### config.mk
export PLATFORM = ihp-sg13g2
export DESIGN_NAME = game_speed_scheduler
export DESIGN_NICKNAME = d
export VERILOG_FILES = /design/src/rtl/game_speed_scheduler.sv
export SDC_FILE = /design/constraint.sdc
export NUM_CORES = 1
export LEC_CHECK = 0
export BUFFER_PORTS_ARGS = -buffer_cell sg13g2_buf_2
export CAP_MARGIN = 20
export CORE_UTILIZATION = 30
export DETAILED_ROUTE_END_ITERATION = 12
export HOLD_SLACK_MARGIN = 0.03
export PLACE_DENSITY = 0.55
export SKIP_LAST_GASP = 1
export SYNTH_ARGS = -nofsm -noshare
export SYNTH_HDL_FRONTEND = slang
export SYNTH_SLANG_ARGS = --single-unit
### constraint.sdc
create_clock -name clk -period 3.4 [get_ports clk]
set_input_delay 0.51 -clock clk [delete_from_list [all_inputs] [get_ports clk]]
set_output_delay 0.51 -clock clk [all_outputs]
set_load 0.05 [all_outputs]
### src/rtl/game_speed_scheduler.sv
// Run/pause/game-over sequencer with a periodic game tick whose period
// shortens by a fixed step every TICKS_PER_LEVEL ticks, floored at MIN_PERIOD.
module game_speed_scheduler #(
    parameter int CNT_W           = 28,
    parameter int START_PERIOD    = 200000,
    parameter int MIN_PERIOD      = 100000,
    parameter int PERIOD_STEP     = 20000,
    parameter int TICKS_PER_LEVEL = 10000
) (
    input  logic             clk,
    input  logic             rst_n,
    input  logic             start_btn,
    input  logic             pause_btn,
    input  logic             collide,
    output logic             tick,
    output logic [CNT_W-1:0] period,
    output logic [2:0]       level,
    output logic [1:0]       state,
    output logic             game_over
);

    typedef enum logic [1:0] {
        S_IDLE  = 2'b00,
        S_RUN   = 2'b01,
        S_PAUSE = 2'b10,
        S_OVER  = 2'b11
    } state_t;

    localparam logic [CNT_W-1:0] START_P  = CNT_W'(START_PERIOD);
    localparam logic [CNT_W:0]   MIN_P_W  = (CNT_W+1)'(MIN_PERIOD);
    localparam logic [CNT_W-1:0] MIN_P    = CNT_W'(MIN_PERIOD);
    localparam logic [CNT_W:0]   STEP_W   = (CNT_W+1)'(PERIOD_STEP);
    localparam logic [14:0]      TPL_LAST = 15'(TICKS_PER_LEVEL - 1);

    state_t           cur_state, nxt_state;
    logic             start_q, pause_q;
    logic             start_rise, pause_rise;
    logic             counting, reinit;
    logic [CNT_W-1:0] counter, counter_d;
    logic [14:0]      tick_cnt, tick_cnt_d;
    logic [CNT_W-1:0] period_d;
    logic [2:0]       level_d;
    logic             tick_d;
    logic [CNT_W:0]   period_dec;

    assign start_rise = start_btn & ~start_q;
    assign pause_rise = pause_btn & ~pause_q;
    assign period_dec = {1'b0, period} - STEP_W;
    assign state      = cur_state;

    // The resume edge performs the count step the pausing edge skipped,
    // so the total RUN time between ticks stays exactly 'period'.
    assign counting = ((cur_state == S_RUN) && !collide && !pause_rise) ||
                      ((cur_state == S_PAUSE) && pause_rise);
    assign reinit   = ((cur_state == S_IDLE) || (cur_state == S_OVER)) && start_rise;

    always_ff @(posedge clk or negedge rst_n) begin
        if (!rst_n) begin
            cur_state <= S_IDLE;
            game_over <= 1'b0;
        end else begin
            cur_state <= nxt_state;
            game_over <= (nxt_state == S_OVER);
        end
    end

    always_comb begin
        nxt_state = cur_state;
        case (cur_state)
            S_IDLE:  if (start_rise) nxt_state = S_RUN;
            S_RUN: begin
                if (collide)         nxt_state = S_OVER;
                else if (pause_rise) nxt_state = S_PAUSE;
            end
            S_PAUSE: if (pause_rise) nxt_state = S_RUN;
            S_OVER:  if (start_rise) nxt_state = S_RUN;
            default: nxt_state = S_IDLE;
        endcase
    end

    always_comb begin
        counter_d  = counter;
        tick_cnt_d = tick_cnt;
        period_d   = period;
        level_d    = level;
        tick_d     = 1'b0;
        if (cur_state == S_IDLE) counter_d = '0;
        if (reinit) begin
            counter_d  = '0;
            tick_cnt_d = '0;
            period_d   = START_P;
            level_d    = '0;
        end else if (counting) begin
            if (counter == period - CNT_W'(1)) begin
                counter_d = '0;
                tick_d    = 1'b1;
                if (tick_cnt == TPL_LAST) begin
                    tick_cnt_d = '0;
                    if (!period_dec[CNT_W] && (period_dec >= MIN_P_W)) begin
                        period_d = period_dec[CNT_W-1:0];
                        level_d  = (level == 3'd7) ? level : level + 3'd1;
                    end else if (period != MIN_P) begin
                        period_d = MIN_P;
                        level_d  = (level == 3'd7) ? level : level + 3'd1;
                    end
                end else begin
                    tick_cnt_d = tick_cnt + 15'd1;
                end
            end else begin
                counter_d = counter + CNT_W'(1);
            end
        end
    end

    // Button history resets high so a button held through reset makes no edge.
    always_ff @(posedge clk or negedge rst_n) begin
        if (!rst_n) begin
            start_q  <= 1'b1;
            pause_q  <= 1'b1;
            counter  <= '0;
            tick_cnt <= '0;
            period   <= START_P;
            level    <= '0;
            tick     <= 1'b0;
        end else begin
            start_q  <= start_btn;
            pause_q  <= pause_btn;
            counter  <= counter_d;
            tick_cnt <= tick_cnt_d;
            period   <= period_d;
            level    <= level_d;
            tick     <= tick_d;
        end
    end

endmodule

# After elaboration in Yosys (flattened, before gate mapping)
# Cells that the tools add are included.
# W data, S select, Z words.
totals:
  output_inout_bits: 35
  regBits: 80
op_classes:
  order_cmp: 1
  n_addsub: 5
  reduce_logical: 19
  n_eq_ne: 8
  bitwise_logic: 4
  muxes: 29
ops:
  columns: ["cell", "n"]
  rows:
  - ["$mux W28", 10]
  - ["$mux W15", 4]
  - ["$ge A29 B17 Y1 const B", 1]
  - ["$sub A28 B15 Y29 const B", 1]
  - ["$add A28 B1 Y28 const B", 1]
  - ["$eq A28 B28 Y1", 1]
  - ["$ne A28 B17 Y1 const B", 1]
  - ["$sub A28 B1 Y28 const B", 1]
  - ["$mux W3", 7]
  - ["$add A15 B1 Y15 const B", 1]
  - ["$eq A15 B14 Y1 const B", 1]
  - ["$mux W2", 4]
  - ["$eq A2 B2 Y1 const B", 3]
  - ["$pmux W2 S3", 1]
  - ["$reduce_bool A2 Y1", 3]
  - ["$reduce_bool A3 Y1", 2]
  - ["$logic_and A1 B1 Y1", 5]
  - ["$reduce_and A4 Y1", 1]
  - ["$add A3 B1 Y3 const B", 1]
  - ["$eq A3 B3 Y1 const B", 1]
  - ["$logic_not A1 Y1", 3]
  - ["$mux W1", 3]
  - ["$and A1 B1 Y1", 2]
  - ["$eq A2 B1 Y1 const B", 1]
  - ["5 further kinds", 7]

# Longest topological paths before layout
# Gate-level depths: netlist (run 1).
depth:
  word_depth: 8
  mapped_depth: 15
  depth_no_buf: 10

# Worst setup path after synthesis (run 1)
# No wires, ideal clock.
synth_path:
  path_type: "reg2reg"
  from: "register period[5]"
  to: "register tick_cnt[7]"
  setup_slack_ns: 1.348
  arrival_time_ns: 1.926
  path_stages_with_launch: 12
  path_buffers: 2
  setup_time_ns: 0.126
  period_less_slack_ns: 2.052
  cell_sequence: "dfrbpq_1 > buf_8 > nor2_2 > nand4_1 > nor4_1 > mux2_1 > a22oi_1 > nand3_1 > buf_4 > nor4_2 > a21o_1 > a21oi_1"
synth_via:
  elab_chain_cells: 4
synth_rtl:
  columns: ["element", "line", "text"]
  rows:
  - ["start, declared", "16", "output logic [CNT_W-1:0] period,"]
  - ["start signal, assigned", "130", "period <= period_d;"]
  - ["$sub A28 B1 Y28", "94", "if (counter == period - CNT_W'(1)) begin"]
  - ["$eq A28 B28 Y1", "94", null]
  - ["$reduce_bool A2 Y1 (no source line)", null, null]
  - ["$reduce_and A2 Y1 (no source line)", null, null]
  - ["end signal, assigned", "129", "tick_cnt <= tick_cnt_d;"]
  - ["end, declared", "40", "logic [14:0] tick_cnt, tick_cnt_d;"]
# Every way passes these cells.
# A chain may end at the register's enable or synchronous reset.

# Worst setup path in the final report (run 1)
layout_path:
  from: "register period[6]"
  to: "register period[17]"
layout_via:
  elab_chain_cells: 8
  elab_cells_between_ends: 15
  cone_classes: "add/sub: 2; order compare: 1; eq/ne: 2; mux: 5; reduce/logical: 5"
layout_rtl:
  columns: ["element", "line", "text"]
  rows:
  - ["$sub A28 B15 Y29", "48", "assign period_dec = {1'b0, period} - STEP_W;"]
  - ["$ge A29 B17 Y1 or $logic_not A1 Y1 (tied branches)", "99", "if (!period_dec[CNT_W] && (period_dec >= MIN_P_W)) begin"]
  - ["$logic_and A1 B1 Y1", "99", null]
  - ["$mux W28", "99", null]
  - ["$mux W28", "97", "if (tick_cnt == TPL_LAST) begin"]
  - ["$mux W28", "94", null]
  - ["$mux W28", "93", "end else if (counting) begin"]
  - ["$mux W28", "88", "if (reinit) begin"]
# Several ways; a longest one is shown, not always the timed one. The select of a mux whose other input is x is not followed.

==> impl_metrics.env, run 1 <==
export IMPL_outcome="finished with violations"
export IMPL_failed_checks="fanout limit"
export IMPL_r2r_end="period[17]$_DFFE_PN1P_"
export IMPL_clkSinkCount=75
export IMPL_drt_iter0_markers=218
export IMPL_layout_common_cells="75 x dfrbpq_1, 64 x nor2_1, 38 x inv_1, 36 x nand2_1, 35 x buf_2"
export IMPL_die_w_um=207
export IMPL_cpMostUsedCell="buf_1"
export IMPL_dp_hpwl_mm=13.8
export IMPL_cp_num_buf_inv=2
export IMPL_fin_tns_setup_ps=0
export IMPL_cp_arrival_ps=2780
export IMPL_vdd_ir_drop_max_uv=4100
export IMPL_drtPass1Iterations=4
export IMPL_die_area_mm2=0.0429
export IMPL_path_cells="and2_1, nand4_1, nor4_1, mux2_1, a22oi_1, nand3_1, nor2_2, buf_1, buf_1, and4_1, nor3_2"
export IMPL_clock_fmax_mhz=382
export IMPL_ctsResizeCount=0
export IMPL_power_density_mw_per_mm2=256
export IMPL_core_area_mm2=0.0291
export IMPL_synth_seq_area_share_pct=41.4
export IMPL_ant_nets=0
export IMPL_reg2reg_depth=11
export IMPL_synth_cell_type_count=38
export IMPL_vias=4054
export IMPL_cpLargestDelayFamily="simple AND/OR/NAND/NOR gates"
export IMPL_final_util_pct=33.2
export IMPL_critical_path_slowest_cell="nand3_1"
export IMPL_final_common_cell="dfrbpq_1"
export IMPL_grt_pass1_wl_mm=27.9
export IMPL_path_clk_slew_ps=30
export IMPL_clock_path_buffers=2
export IMPL_gp_congestion=0.462
export IMPL_path_max_fanout=7
export IMPL_area_growth_pct=9.03
export IMPL_cts_max_level=4
export IMPL_cts_setup_buffers=0
export IMPL_place_area_mm2=0.00891
export IMPL_grt_antenna_before_repair=0
export IMPL_grt_pass1_vias=4165
export IMPL_numCtsBuffers=17
export IMPL_routed_wl_mm=17.8
export IMPL_fin_area_mm2=0.00969
export IMPL_wire_per_inst_um=28.5
export IMPL_grt_max_degree=17
export IMPL_tightest_slew_ps=423
export IMPL_reg2reg_from="period[6]$_DFFE_PN1P_"
export IMPL_crit_path_start_kind="flop"
export IMPL_hold_violations=0
export IMPL_ctsHoldBuffers=0
export IMPL_grt_use_total_pct=5.71
export IMPL_power_w=0.00248
export IMPL_initial_core_util_pct=30.5
export IMPL_timing_final_crit_share_pct=76.9
export IMPL_drv_fanout=1
export IMPL_insertedDiodeCount=0
export IMPL_drc=0
export IMPL_grt_overflow_total=0
export IMPL_worstPathRequired_ps=3570
export IMPL_die_h_um=207
export IMPL_setup_violations_final=0
export IMPL_pin_count=40
export IMPL_p_leak_nw=1260
export IMPL_ys_ff_latch=75
export IMPL_root_buffer="buf_8"
export IMPL_maxSlewViolCount=0
export IMPL_finalCriticalPeriod_ps=2620
export IMPL_critPathKind="reg2reg"
export IMPL_via_per_inst=6.47
export IMPL_port_buffers=34
export IMPL_cts_tree="built"
export IMPL_syn_area_mm2=0.00889
export IMPL_grt_setup_unrepaired="no"
export IMPL_synthCells=579
export IMPL_crit_path_end_kind="flop"
export IMPL_critPathMaxStageDelay_ps=330
export IMPL_final_cells=627
export IMPL_placedCellCount=605
export IMPL_final_nets=629
export IMPL_reg2reg_setup_slack_ps=780
export IMPL_min_to="tick_cnt[9]$_DFFE_PN0P_"
export IMPL_clock_latency_ps=300
export IMPL_rows=45
export IMPL_syn_area_per_cell_um2=15.3
export IMPL_slew_limit_headroom_pct=83.1
export IMPL_fill_cells=1917
export IMPL_yosys_warnings=1
export IMPL_layout_drive_gt1_share_pct=11.0
export IMPL_cap_violations=0
export IMPL_worstHoldStart="tick_cnt[8]$_DFFE_PN0P_"
export IMPL_min_path_cells=2
export IMPL_tapCellCount=0
export IMPL_cp_num_cells=11
export IMPL_fin_skew_ps=9.56
export IMPL_hold_class="reg2reg"
[cell families (layout without fill, tap and decap cells)]
logic type	Yosys count	count (layout)	synth area share (%)
buffers and inverters	81	125	8.50
xor gates and xnor gates	50	50	8.17
muxes	18	18	3.68
and+or+nand+nor	265	265	27.9
DFF	75	75	41.4
other	1	5	0.0817
AOI/OAI and AO/OA	89	89	10.4
[cell usage after synthesis (all sizes together)]
cell	count	area (um^2)
dfrbpq	75	3670
nor2	68	508
buf	47	568
nand2	37	272
inv	34	187
o21ai	34	308
nand3	33	299
xnor2	29	421
a21oi	28	259
nor3	28	261
xor2	21	305
and2	19	172
mux2	18	327
nand4	16	174
nor4	16	229
a21o	13	165
a221oi	10	145
and3	9	114
nand3b	9	114
nor2b	8	83.5
nand2b	7	63.5
and4	6	88.9
or2	6	54.4
a22oi	4	43.4
or3	2	25.4
or4	1	14.5
tielo	1	7.26
[flip-flops by register name, indices dropped and copies added (netlist names)]
signal and cells:
counter 28, period 23, tick_cnt 15, level 3, state 2, game_over 1, pause_q 1, start_q 1
tick 1
[worst min-delay path, cell delays in order (launching register included)]
cell,delay (ps)
dfrbpq_1,180
nand3_1,40
a221oi_1,60
[final cells by class]
| class | instances | area, um^2 | area share, % |
|---|---|---|---|
| multi-input cells | 422 | 4450 | 45.9 |
| flip-flops and latches | 75 | 3670 | 37.9 |
| clock buffers | 17 | 749 | 7.74 |
| repair buffers | 69 | 564 | 5.83 |
| inverters | 34 | 187 | 1.93 |
| tie cells | 5 | 36.3 | 0.375 |
| clock inverters | 5 | 27.2 | 0.281 |
[per-stage QoR]
| step | setup WS [ps] | hold slack [ps] |
|---|---|---|
| 3_3_place_gp | 928 | 301 |
| 6_report | 784 | 322 |
| 2_1_floorplan | 1350 | 282 |
| 5_1_grt | 533 | 324 |
| 3_5_place_dp | 813 | 312 |
| 4_1_cts | 793 | 321 |
[per-layer routing]
layer	up-vias	wire length, um	global-route usage (%)
Metal1	2126	-	-
Metal2	1860	9510	13.9
Metal4	0	375	0
Metal5	-	0	0
Metal3	68	7970	9.39
[report_power, final]
group	internal, W	total [W]	switching (W)
Sequential	0.00123	0.00125	0.0000146
Combinational	0.0000592	0.000219	0.000159
Clock	0.000708	0.00101	0.000305
Total	0.00200	0.00248	0.000478
[worst max-delay path by stage]
stage / endpoint / startpoint
2_1_floorplan: tick_cnt[7]$_DFFE_PN0P_ / period[5]$_DFFE_PN0P_
3_3_place_gp: period[17]$_DFFE_PN1P_ / period[6]$_DFFE_PN1P_
3_5_place_dp: period[17]$_DFFE_PN1P_ / period[6]$_DFFE_PN1P_
4_1_cts: period[17]$_DFFE_PN1P_ / period[6]$_DFFE_PN1P_
5_1_grt: period[8]$_DFFE_PN1P_ / period[6]$_DFFE_PN1P_
6_report: period[17]$_DFFE_PN1P_ / period[6]$_DFFE_PN1P_
Power figures use the tool's default switching activity.
==> inputs of run 2 (changes only) <==
--- a/config.mk
+++ b/config.mk
@@ -10,7 +10,7 @@
 export CORE_UTILIZATION = 30
 export DETAILED_ROUTE_END_ITERATION = 12
 export HOLD_SLACK_MARGIN = 0.03
-export PLACE_DENSITY = 0.55
+export PLACE_DENSITY = 0.56
 export SKIP_LAST_GASP = 1
 export SYNTH_ARGS = -nofsm -noshare
 export SYNTH_HDL_FRONTEND = slang
==> constraint.sdc (replaced) <==
create_clock -name clk -period 2.1 [get_ports clk]
set_input_delay 0.315 -clock clk [delete_from_list [all_inputs] [get_ports clk]]
set_output_delay 0.315 -clock clk [all_outputs]
set_load 0.05 [all_outputs]
==> run 2 against run 1 <==
Against the previous run: the run still ends with fanout limit unresolved; final cell count is 8.1% higher; clock skew fell by 3.2 ps; global-route usage is 0.096 points higher; combinational power up 79%; via count rose by 6.7%; maximum frequency is 30% higher; sequential cell count stayed put; clock-buffer cell count stayed put; sequential power is 62% higher; sequential share of layout area fell by 1.8 points; non-clock buffer count is 51 higher.
==> impl_metrics.env, run 2 (synthesized netlist as in run 1, its figures left out) <==
export IMPL_outcome="finished with violations"
export IMPL_failed_checks="fanout limit"
export IMPL_grt_setup_unrepaired="yes"
export IMPL_layout_common_cells="75 x dfrbpq_1, 67 x buf_1, 64 x nor2_1, 46 x buf_2, 38 x inv_1"
export IMPL_routed_wl_mm=18.5
export IMPL_pin_count=40
export IMPL_tapCellCount=0
export IMPL_drc=0
export IMPL_cap_violations=0
export IMPL_clock_path_buffers=2
export IMPL_finalCriticalPeriod_ps=2010
export IMPL_grt_use_total_pct=5.80
export IMPL_p_switching_w=0.000775
export IMPL_cpMostUsedCell="buf_2"
export IMPL_comb_power_share_pct=9.6
export IMPL_die_h_um=207
export IMPL_cp_num_buf_inv=3
export IMPL_layout_drive_gt1_share_pct=13.7
export IMPL_grt_max_degree=17
export IMPL_core_area_mm2=0.0291
export IMPL_initial_core_util_pct=30.5
export IMPL_area_growth_pct=14.5
export IMPL_root_buffer="buf_8"
export IMPL_via_per_inst=6.38
export IMPL_vias=4325
export IMPL_worstPathRequired_ps=2250
export IMPL_drv_fanout=1
export IMPL_p_seq_share_pct=50.1
export IMPL_grt_pass1_vias=4369
export IMPL_clkSinkCount=75
export IMPL_gp_congestion=0.458
export IMPL_path_cells="buf_2, nand2_1, nor4_2, buf_2, nand3_1, mux2_1, and4_2, and3_1, and3_2, buf_2, o21ai_1, o21ai_1"
export IMPL_cp_arrival_ps=2160
export IMPL_p_clk_share_pct=40.3
export IMPL_die_w_um=207
export IMPL_p_leak_nw=1230
export IMPL_maxSlewViolCount=0
export IMPL_ant_nets=0
export IMPL_cpLargestDelayFamily="simple AND/OR/NAND/NOR gates"
export IMPL_clock_fmax_mhz=498
export IMPL_path_max_fanout=8
export IMPL_final_util_pct=34.9
export IMPL_final_common_cell="dfrbpq_1"
export IMPL_grt_pass1_wl_mm=28.7
export IMPL_grt_antenna_before_repair=0
export IMPL_ctsHoldBuffers=0
export IMPL_dp_hpwl_mm=14.4
export IMPL_vdd_ir_drop_max_uv=14800
export IMPL_critical_path_slowest_cell="and4_2"
export IMPL_setup_violations_final=0
export IMPL_numCtsBuffers=17
export IMPL_regMostFlops="counter"
export IMPL_drtPass1Iterations=4
export IMPL_final_nets=680
export IMPL_hold_class="in2reg"
export IMPL_timing_final_crit_share_pct=95.7
export IMPL_slew_limit_headroom_pct=87.1
export IMPL_fin_skew_ps=6.35
export IMPL_tightest_slew_ps=323
export IMPL_switching_share_pct=19.1
export IMPL_die_area_mm2=0.0429
export IMPL_wire_per_inst_um=27.3
export IMPL_largest_register_ffs=28
export IMPL_crit_path_end_kind="flop"
export IMPL_critPathMaxStageDelay_ps=220
export IMPL_rows=45
export IMPL_insertedDiodeCount=0
export IMPL_path_clk_slew_ps=30
export IMPL_clock_latency_ps=290
export IMPL_cts_max_level=4
export IMPL_internal_power_w=0.00327
export IMPL_port_buffers=34
export IMPL_hold_violations=0
export IMPL_fin_tns_setup_ps=0
export IMPL_crit_path_start_kind="flop"
export IMPL_pre_cts_ws_ps=-25.6
export IMPL_drt_iter0_markers=230
export IMPL_grt_overflow_total=0
export IMPL_critPathKind="reg2reg"
export IMPL_setup_ws_ps=91.1
export IMPL_power_density_mw_per_mm2=398
export IMPL_cts_tree="built"
export IMPL_reg_top3="counter (28), period (23), tick_cnt (15)"
-- run 2: changes by cell type in the layout (fill, tap and decap cells not counted), moves of 2 or more --
cell	before	now
buf_2	35	46
and3_2	0	2
buf_8	1	3
buf_1	34	67
buf_4	0	5
and3_1	9	7
nor4_2	5	7
nor4_1	11	9
-- run 2: path summary, 6_finish.rpt --
path	from	to	slack [ps]	cells past startpoint
worst max-delay path	period[6]$_DFFE_PN1P_	period[24]$_DFFE_PN0P_	90	12
worst min register to register	tick_cnt[10]$_DFFE_PN0P_	tick_cnt[10]$_DFFE_PN0P_	310	2
worst max register to register	period[6]$_DFFE_PN1P_	period[24]$_DFFE_PN0P_	90	12
min in group asynchronous	rst_n	tick_cnt[10]$_DFFE_PN0P_	220	1
max in group asynchronous	rst_n	period[19]$_DFFE_PN0P_	1210	4
worst min-delay path	start_btn	start_q$_DFF_PN1_	150	2
-- run 2: per-stage QoR --
| step | cells | power (W) | hold slack (ps) | instance area, um^2 |
|---|---|---|---|---|
| 6_report | 678 | 0.00405 | 148 | 10200 |
| 5_1_grt | 678 | 0.00418 | 130 | 10200 |
| 4_1_cts | 671 | 0.00408 | 133 | 10100 |
| 3_5_place_dp | 647 | 0.00243 | 309 | 9270 |
| 3_3_place_gp | 647 | 0.00243 | 300 | 9270 |
| 2_1_floorplan | 583 | 0.00230 | 282 | 8910 |
-- run 2: routing by layer --
metal	vias up	track usage [%]	wire (um)
Metal5	-	0	0
Metal4	0	0	647
Metal3	105	9.30	8070
Metal2	1992	14.4	9810
Metal1	2228	-	-
-- run 2: worst register-to-register path: stages, from the launching register on --
cell and delay [ps]:
dfrbpq_1 190, buf_2 110, nand2_1 90, nor4_2 170, buf_2 130, nand3_1 100, mux2_1 170, and4_2 220
and3_1 170, and3_2 210, buf_2 140, o21ai_1 90, o21ai_1 70
-- run 2: timing repair --
item,4_1_cts,5_1_grt
setup buffers,2,7
pin swaps,1,10
endpoints found under the setup margin,13,59
resized for setup,1,12
-- run 2: power groups by stage --
| stage | sequential, W | combinational, W | clock [W] |
|---|---|---|---|
| floorplan | 0.00208 | 0.000216 | 0 |
| global placement | 0.00204 | 0.000387 | 0 |
| detailed placement | 0.00204 | 0.000390 | 0 |
| CTS | 0.00203 | 0.000392 | 0.00166 |
| global route | 0.00203 | 0.000430 | 0.00172 |
| finish | 0.00203 | 0.000391 | 0.00163 |
-- run 2: area by class of cell --
type / count / area, um^2
fillers: 1905 / 19000
multi-input cells: 422 / 4480
flip-flops and latches: 75 / 3670
repair buffers: 120 / 1020
clock buffers: 17 / 749
inverters: 34 / 187
tie cells: 5 / 36.3
clock inverters: 5 / 27.2
==> inputs of run 3 (changes only) <==
--- a/config.mk
+++ b/config.mk
@@ -5,12 +5,14 @@
 export SDC_FILE = /design/constraint.sdc
 export NUM_CORES = 1
 export LEC_CHECK = 0
+export ABC_AREA = 1
 export BUFFER_PORTS_ARGS = -buffer_cell sg13g2_buf_2
 export CAP_MARGIN = 20
 export CORE_UTILIZATION = 30
 export DETAILED_ROUTE_END_ITERATION = 12
 export HOLD_SLACK_MARGIN = 0.03
 export PLACE_DENSITY = 0.56
+export RECOVER_POWER = 25
 export SKIP_LAST_GASP = 1
 export SYNTH_ARGS = -nofsm -noshare
 export SYNTH_HDL_FRONTEND = slang
==> run 3 against run 2 <==
Against the previous run: the flow finishes with violations (fanout limit, setup timing); die area rose by 4.5%; routed wire length rose by 10%; critical endpoint is now period[5]$_DFFE_PN0P_; synthesized area rose by 5.5%; via count rose by 19%; worst hold slack got worse by 4.4 ps; total power rose by 31%; clock-buffer cell count rose by 10; clock skew rose by 1.3 ps; final cell count rose by 38%; highest routed layer unchanged; sequential share of layout area fell by 5.4 points; synthesized cell count rose by 29%; combinational power rose to 3.7 times the previous value.
==> impl_metrics.env, run 3 <==
export IMPL_synth_area_leaders="dfrbpq_1 39%, nand2_1 14%, nand3_1 8.8%"
export IMPL_critical_path_slowest_cell="dfrbpq_2"
export IMPL_path_cells="inv_8, nor2_2, nand2_2, nor2_2, nand3_1, nor3_2, nand2_2, nor2b_2, buf_1, nand2_2, nand2_2, nand2_2, nand2_2, o21ai_1, nor2_1, nand2b_1, buf_1, buf_1, nor2_1, nand2_2, nor3_2, buf_8, nand3_1, nand2_1"
export IMPL_drtPass1Iterations=4
export IMPL_crit_path_start_kind="flop"
export IMPL_initial_core_util_pct=30.6
export IMPL_area_growth_pct=27.7
export IMPL_core_area_mm2=0.0306
export IMPL_power_density_mw_per_mm2=443
export IMPL_reg_top3="counter (28), period (23), tick_cnt (15)"
export IMPL_drt_iter0_markers=150
export IMPL_path_clk_slew_ps=30
export IMPL_wire_per_inst_um=21.8
export IMPL_timing_final_crit_share_pct=107
export IMPL_syn_area_per_cell_um2=12.5
export IMPL_reg2reg_depth=24
export IMPL_grt_use_total_pct=6.21
export IMPL_vias=5144
export IMPL_numCtsBuffers=17
export IMPL_cpLargestDelayFamily="simple AND/OR/NAND/NOR gates"
export IMPL_ys_ff_latch=75
export IMPL_rows=46
export IMPL_grt_pass1_wl_mm=32.5
export IMPL_synth_top_area_share_pct=39.2
export IMPL_clkSinkCount=75
export IMPL_port_buffers=34
export IMPL_ctsHoldBuffers=0
export IMPL_final_common_cell="nand2_1"
export IMPL_final_nets=925
export IMPL_hold_class="in2reg"
export IMPL_grt_antenna_before_repair=0
export IMPL_cp_num_cells=24
export IMPL_slew_limit_headroom_pct=87.9
export IMPL_gp_congestion=0.477
export IMPL_cts_tree="built"
export IMPL_root_buffer="buf_8"
export IMPL_tightest_slew_ps=304
export IMPL_tapCellCount=0
export IMPL_fin_skew_ps=7.66
export IMPL_pre_cts_ws_ps=-158
export IMPL_die_area_mm2=0.0448
export IMPL_via_per_inst=5.51
export IMPL_min_path_cells=2
export IMPL_yosysTopAreaCell="dfrbpq_1"
export IMPL_grt_max_degree=17
export IMPL_critPathMaxStageDelay_ps=220
export IMPL_die_w_um=212
export IMPL_layout_common_cells="137 x nand2_1, 126 x buf_1, 91 x nand3_1, 85 x nor2_1, 81 x inv_1"
export IMPL_synthCells=749
export IMPL_p_leak_nw=1220
export IMPL_dp_hpwl_mm=16.0
export IMPL_outcome="finished with violations"
export IMPL_die_h_um=212
export IMPL_layout_drive_gt1_share_pct=21.1
export IMPL_ant_nets=0
export IMPL_fill_cells=2009
export IMPL_regMostFlops="counter"
export IMPL_clock_path_buffers=2
export IMPL_failed_checks="fanout limit, setup timing"
export IMPL_grt_setup_unrepaired="yes"
export IMPL_cp_num_buf_inv=5
export IMPL_synth_common_cells="184 x nand2_1, 99 x nor2_1, 91 x nand3_1"
export IMPL_hold_violations=0
export IMPL_routed_wl_mm=20.4
export IMPL_insertedDiodeCount=0
export IMPL_cp_arrival_ps=2440
export IMPL_setup_ws_ps=-155
export IMPL_worstPathRequired_ps=2280
export IMPL_clock_fmax_mhz=444
export IMPL_vdd_ir_drop_max_uv=10100
export IMPL_crit_path_end_kind="flop"
export IMPL_seq_area_mm2=0.00368
export IMPL_cts_max_level=4
export IMPL_ys_flop_type="dfrbpq_1"
export IMPL_maxSlewViolCount=0
export IMPL_yosys_warnings=1
export IMPL_synth_seq_area_share_pct=39.2
export IMPL_path_max_fanout=8
export IMPL_clock_latency_ps=300
export IMPL_finalCriticalPeriod_ps=2250
export IMPL_setup_violations_final=38
export IMPL_whs_ps=144
export IMPL_pin_count=40
export IMPL_largest_register_ffs=28
export IMPL_yosysMostFrequentCell="nand2_1"
export IMPL_critPathKind="reg2reg"
export IMPL_grt_overflow_total=0
export IMPL_cpMostUsedCell="nand2_2"
export IMPL_cap_violations=0
export IMPL_synth_cell_type_count=28
export IMPL_syn_area_mm2=0.00937
export IMPL_drc=0
export IMPL_drv_fanout=1
export IMPL_multi_input_area_mm2=0.00523
export IMPL_grt_pass1_vias=5326
==> run 3: changes by cell type after synthesis, moves of 14 or more <==
| cell | change |
|---|---|
| xor2_1 | -17 |
| inv_1 | +43 |
| nand2_1 | +148 |
| mux2_1 | -18 |
| o21ai_1 | -14 |
| and2_1 | -14 |
| nand3_1 | +58 |
| nor2_1 | +35 |
==> run 3: metrics by stage <==
| stage | util, % | total power [W] | instance area (um^2) | TNS (ps) | cells |
|---|---|---|---|---|---|
| 6_report | 39.1 | 0.00530 | 12000 | -3210 | 933 |
| 5_1_grt | 39.1 | 0.00553 | 12000 | -13770 | 933 |
| 4_1_cts | 37.4 | 0.00508 | 11500 | -2550 | 925 |
| 3_5_place_dp | 33.8 | 0.00327 | 10400 | -3720 | 880 |
| 3_3_place_gp | 33.8 | 0.00325 | 10400 | -1820 | 879 |
| 2_1_floorplan | - | 0.00293 | 9420 | -4230 | 753 |
==> run 3: per-layer routing <==
layer | vias to the layer above | global-route usage, % | wire length, um
Metal1 | 2829 | - | -
Metal2 | 2263 | 14.2 | 10300
Metal3 | 52 | 10.9 | 9910
Metal4 | 0 | 0 | 208
Metal5 | - | 0 | 0
==> run 3: worst register-to-register path, delay by kind of cell (launching register included) <==
family	cells	stage delay [ps]
flip-flops	1	220
AND/OR/NAND/NOR	18	1450
buffers and inverters	5	440
AO/OA/AOI/OAI	1	50
==> run 3: logic make-up (layout without fill, tap and decap cells) <==
family          after synthesis  after routing  synth area share (%)
simple gates                493            493                  43.7
buf+inv                     114            294                  9.27
flops                        75             75                  39.2
compound gates               43             43                  4.18
xor+xnor                     23             23                  3.56
other cells                   1              5                0.0774
==> run 3: what timing repair did <==
| action | in CTS | in global routing |
|---|---|---|
| setup endpoints to repair | 62 | 70 |
| pin swaps | 9 | 24 |
| setup buffers | 14 | 14 |
| resized for setup | 38 | 78 |
==> run 3: cell type report <==
cell class                      count  share of cell area [%]
Inverter                           83                    3.97
Clock buffer                       27                    6.87
Clock inverter                      5                   0.227
Multi-Input combinational cell    559                    43.7
Timing Repair Buffer              179                    14.2
Tie cell                            5                   0.303
Sequential cell                    75                    30.7
==> run 3: path summary, 6_finish.rpt <==
kind                                    startpoint                       to  slack, ps
min in group asynchronous                    rst_n        start_q$_DFF_PN1_        380
max in group asynchronous                    rst_n   counter[3]$_DFFE_PN0P_       1110
setup reg to reg             period[6]$_DFFE_PN1P_    period[5]$_DFFE_PN0P_       -150
hold / removal                           pause_btn        pause_q$_DFF_PN1_        140
hold reg to reg            tick_cnt[6]$_DFFE_PN0P_  tick_cnt[6]$_DFFE_PN0P_        290
setup / recovery             period[6]$_DFFE_PN1P_    period[5]$_DFFE_PN0P_       -150
==> run 3: report_power, final <==
part	switching, W	internal (W)
Combinational	0.000804	0.000623
Clock	0.000506	0.00120
Sequential	0.0000560	0.00211
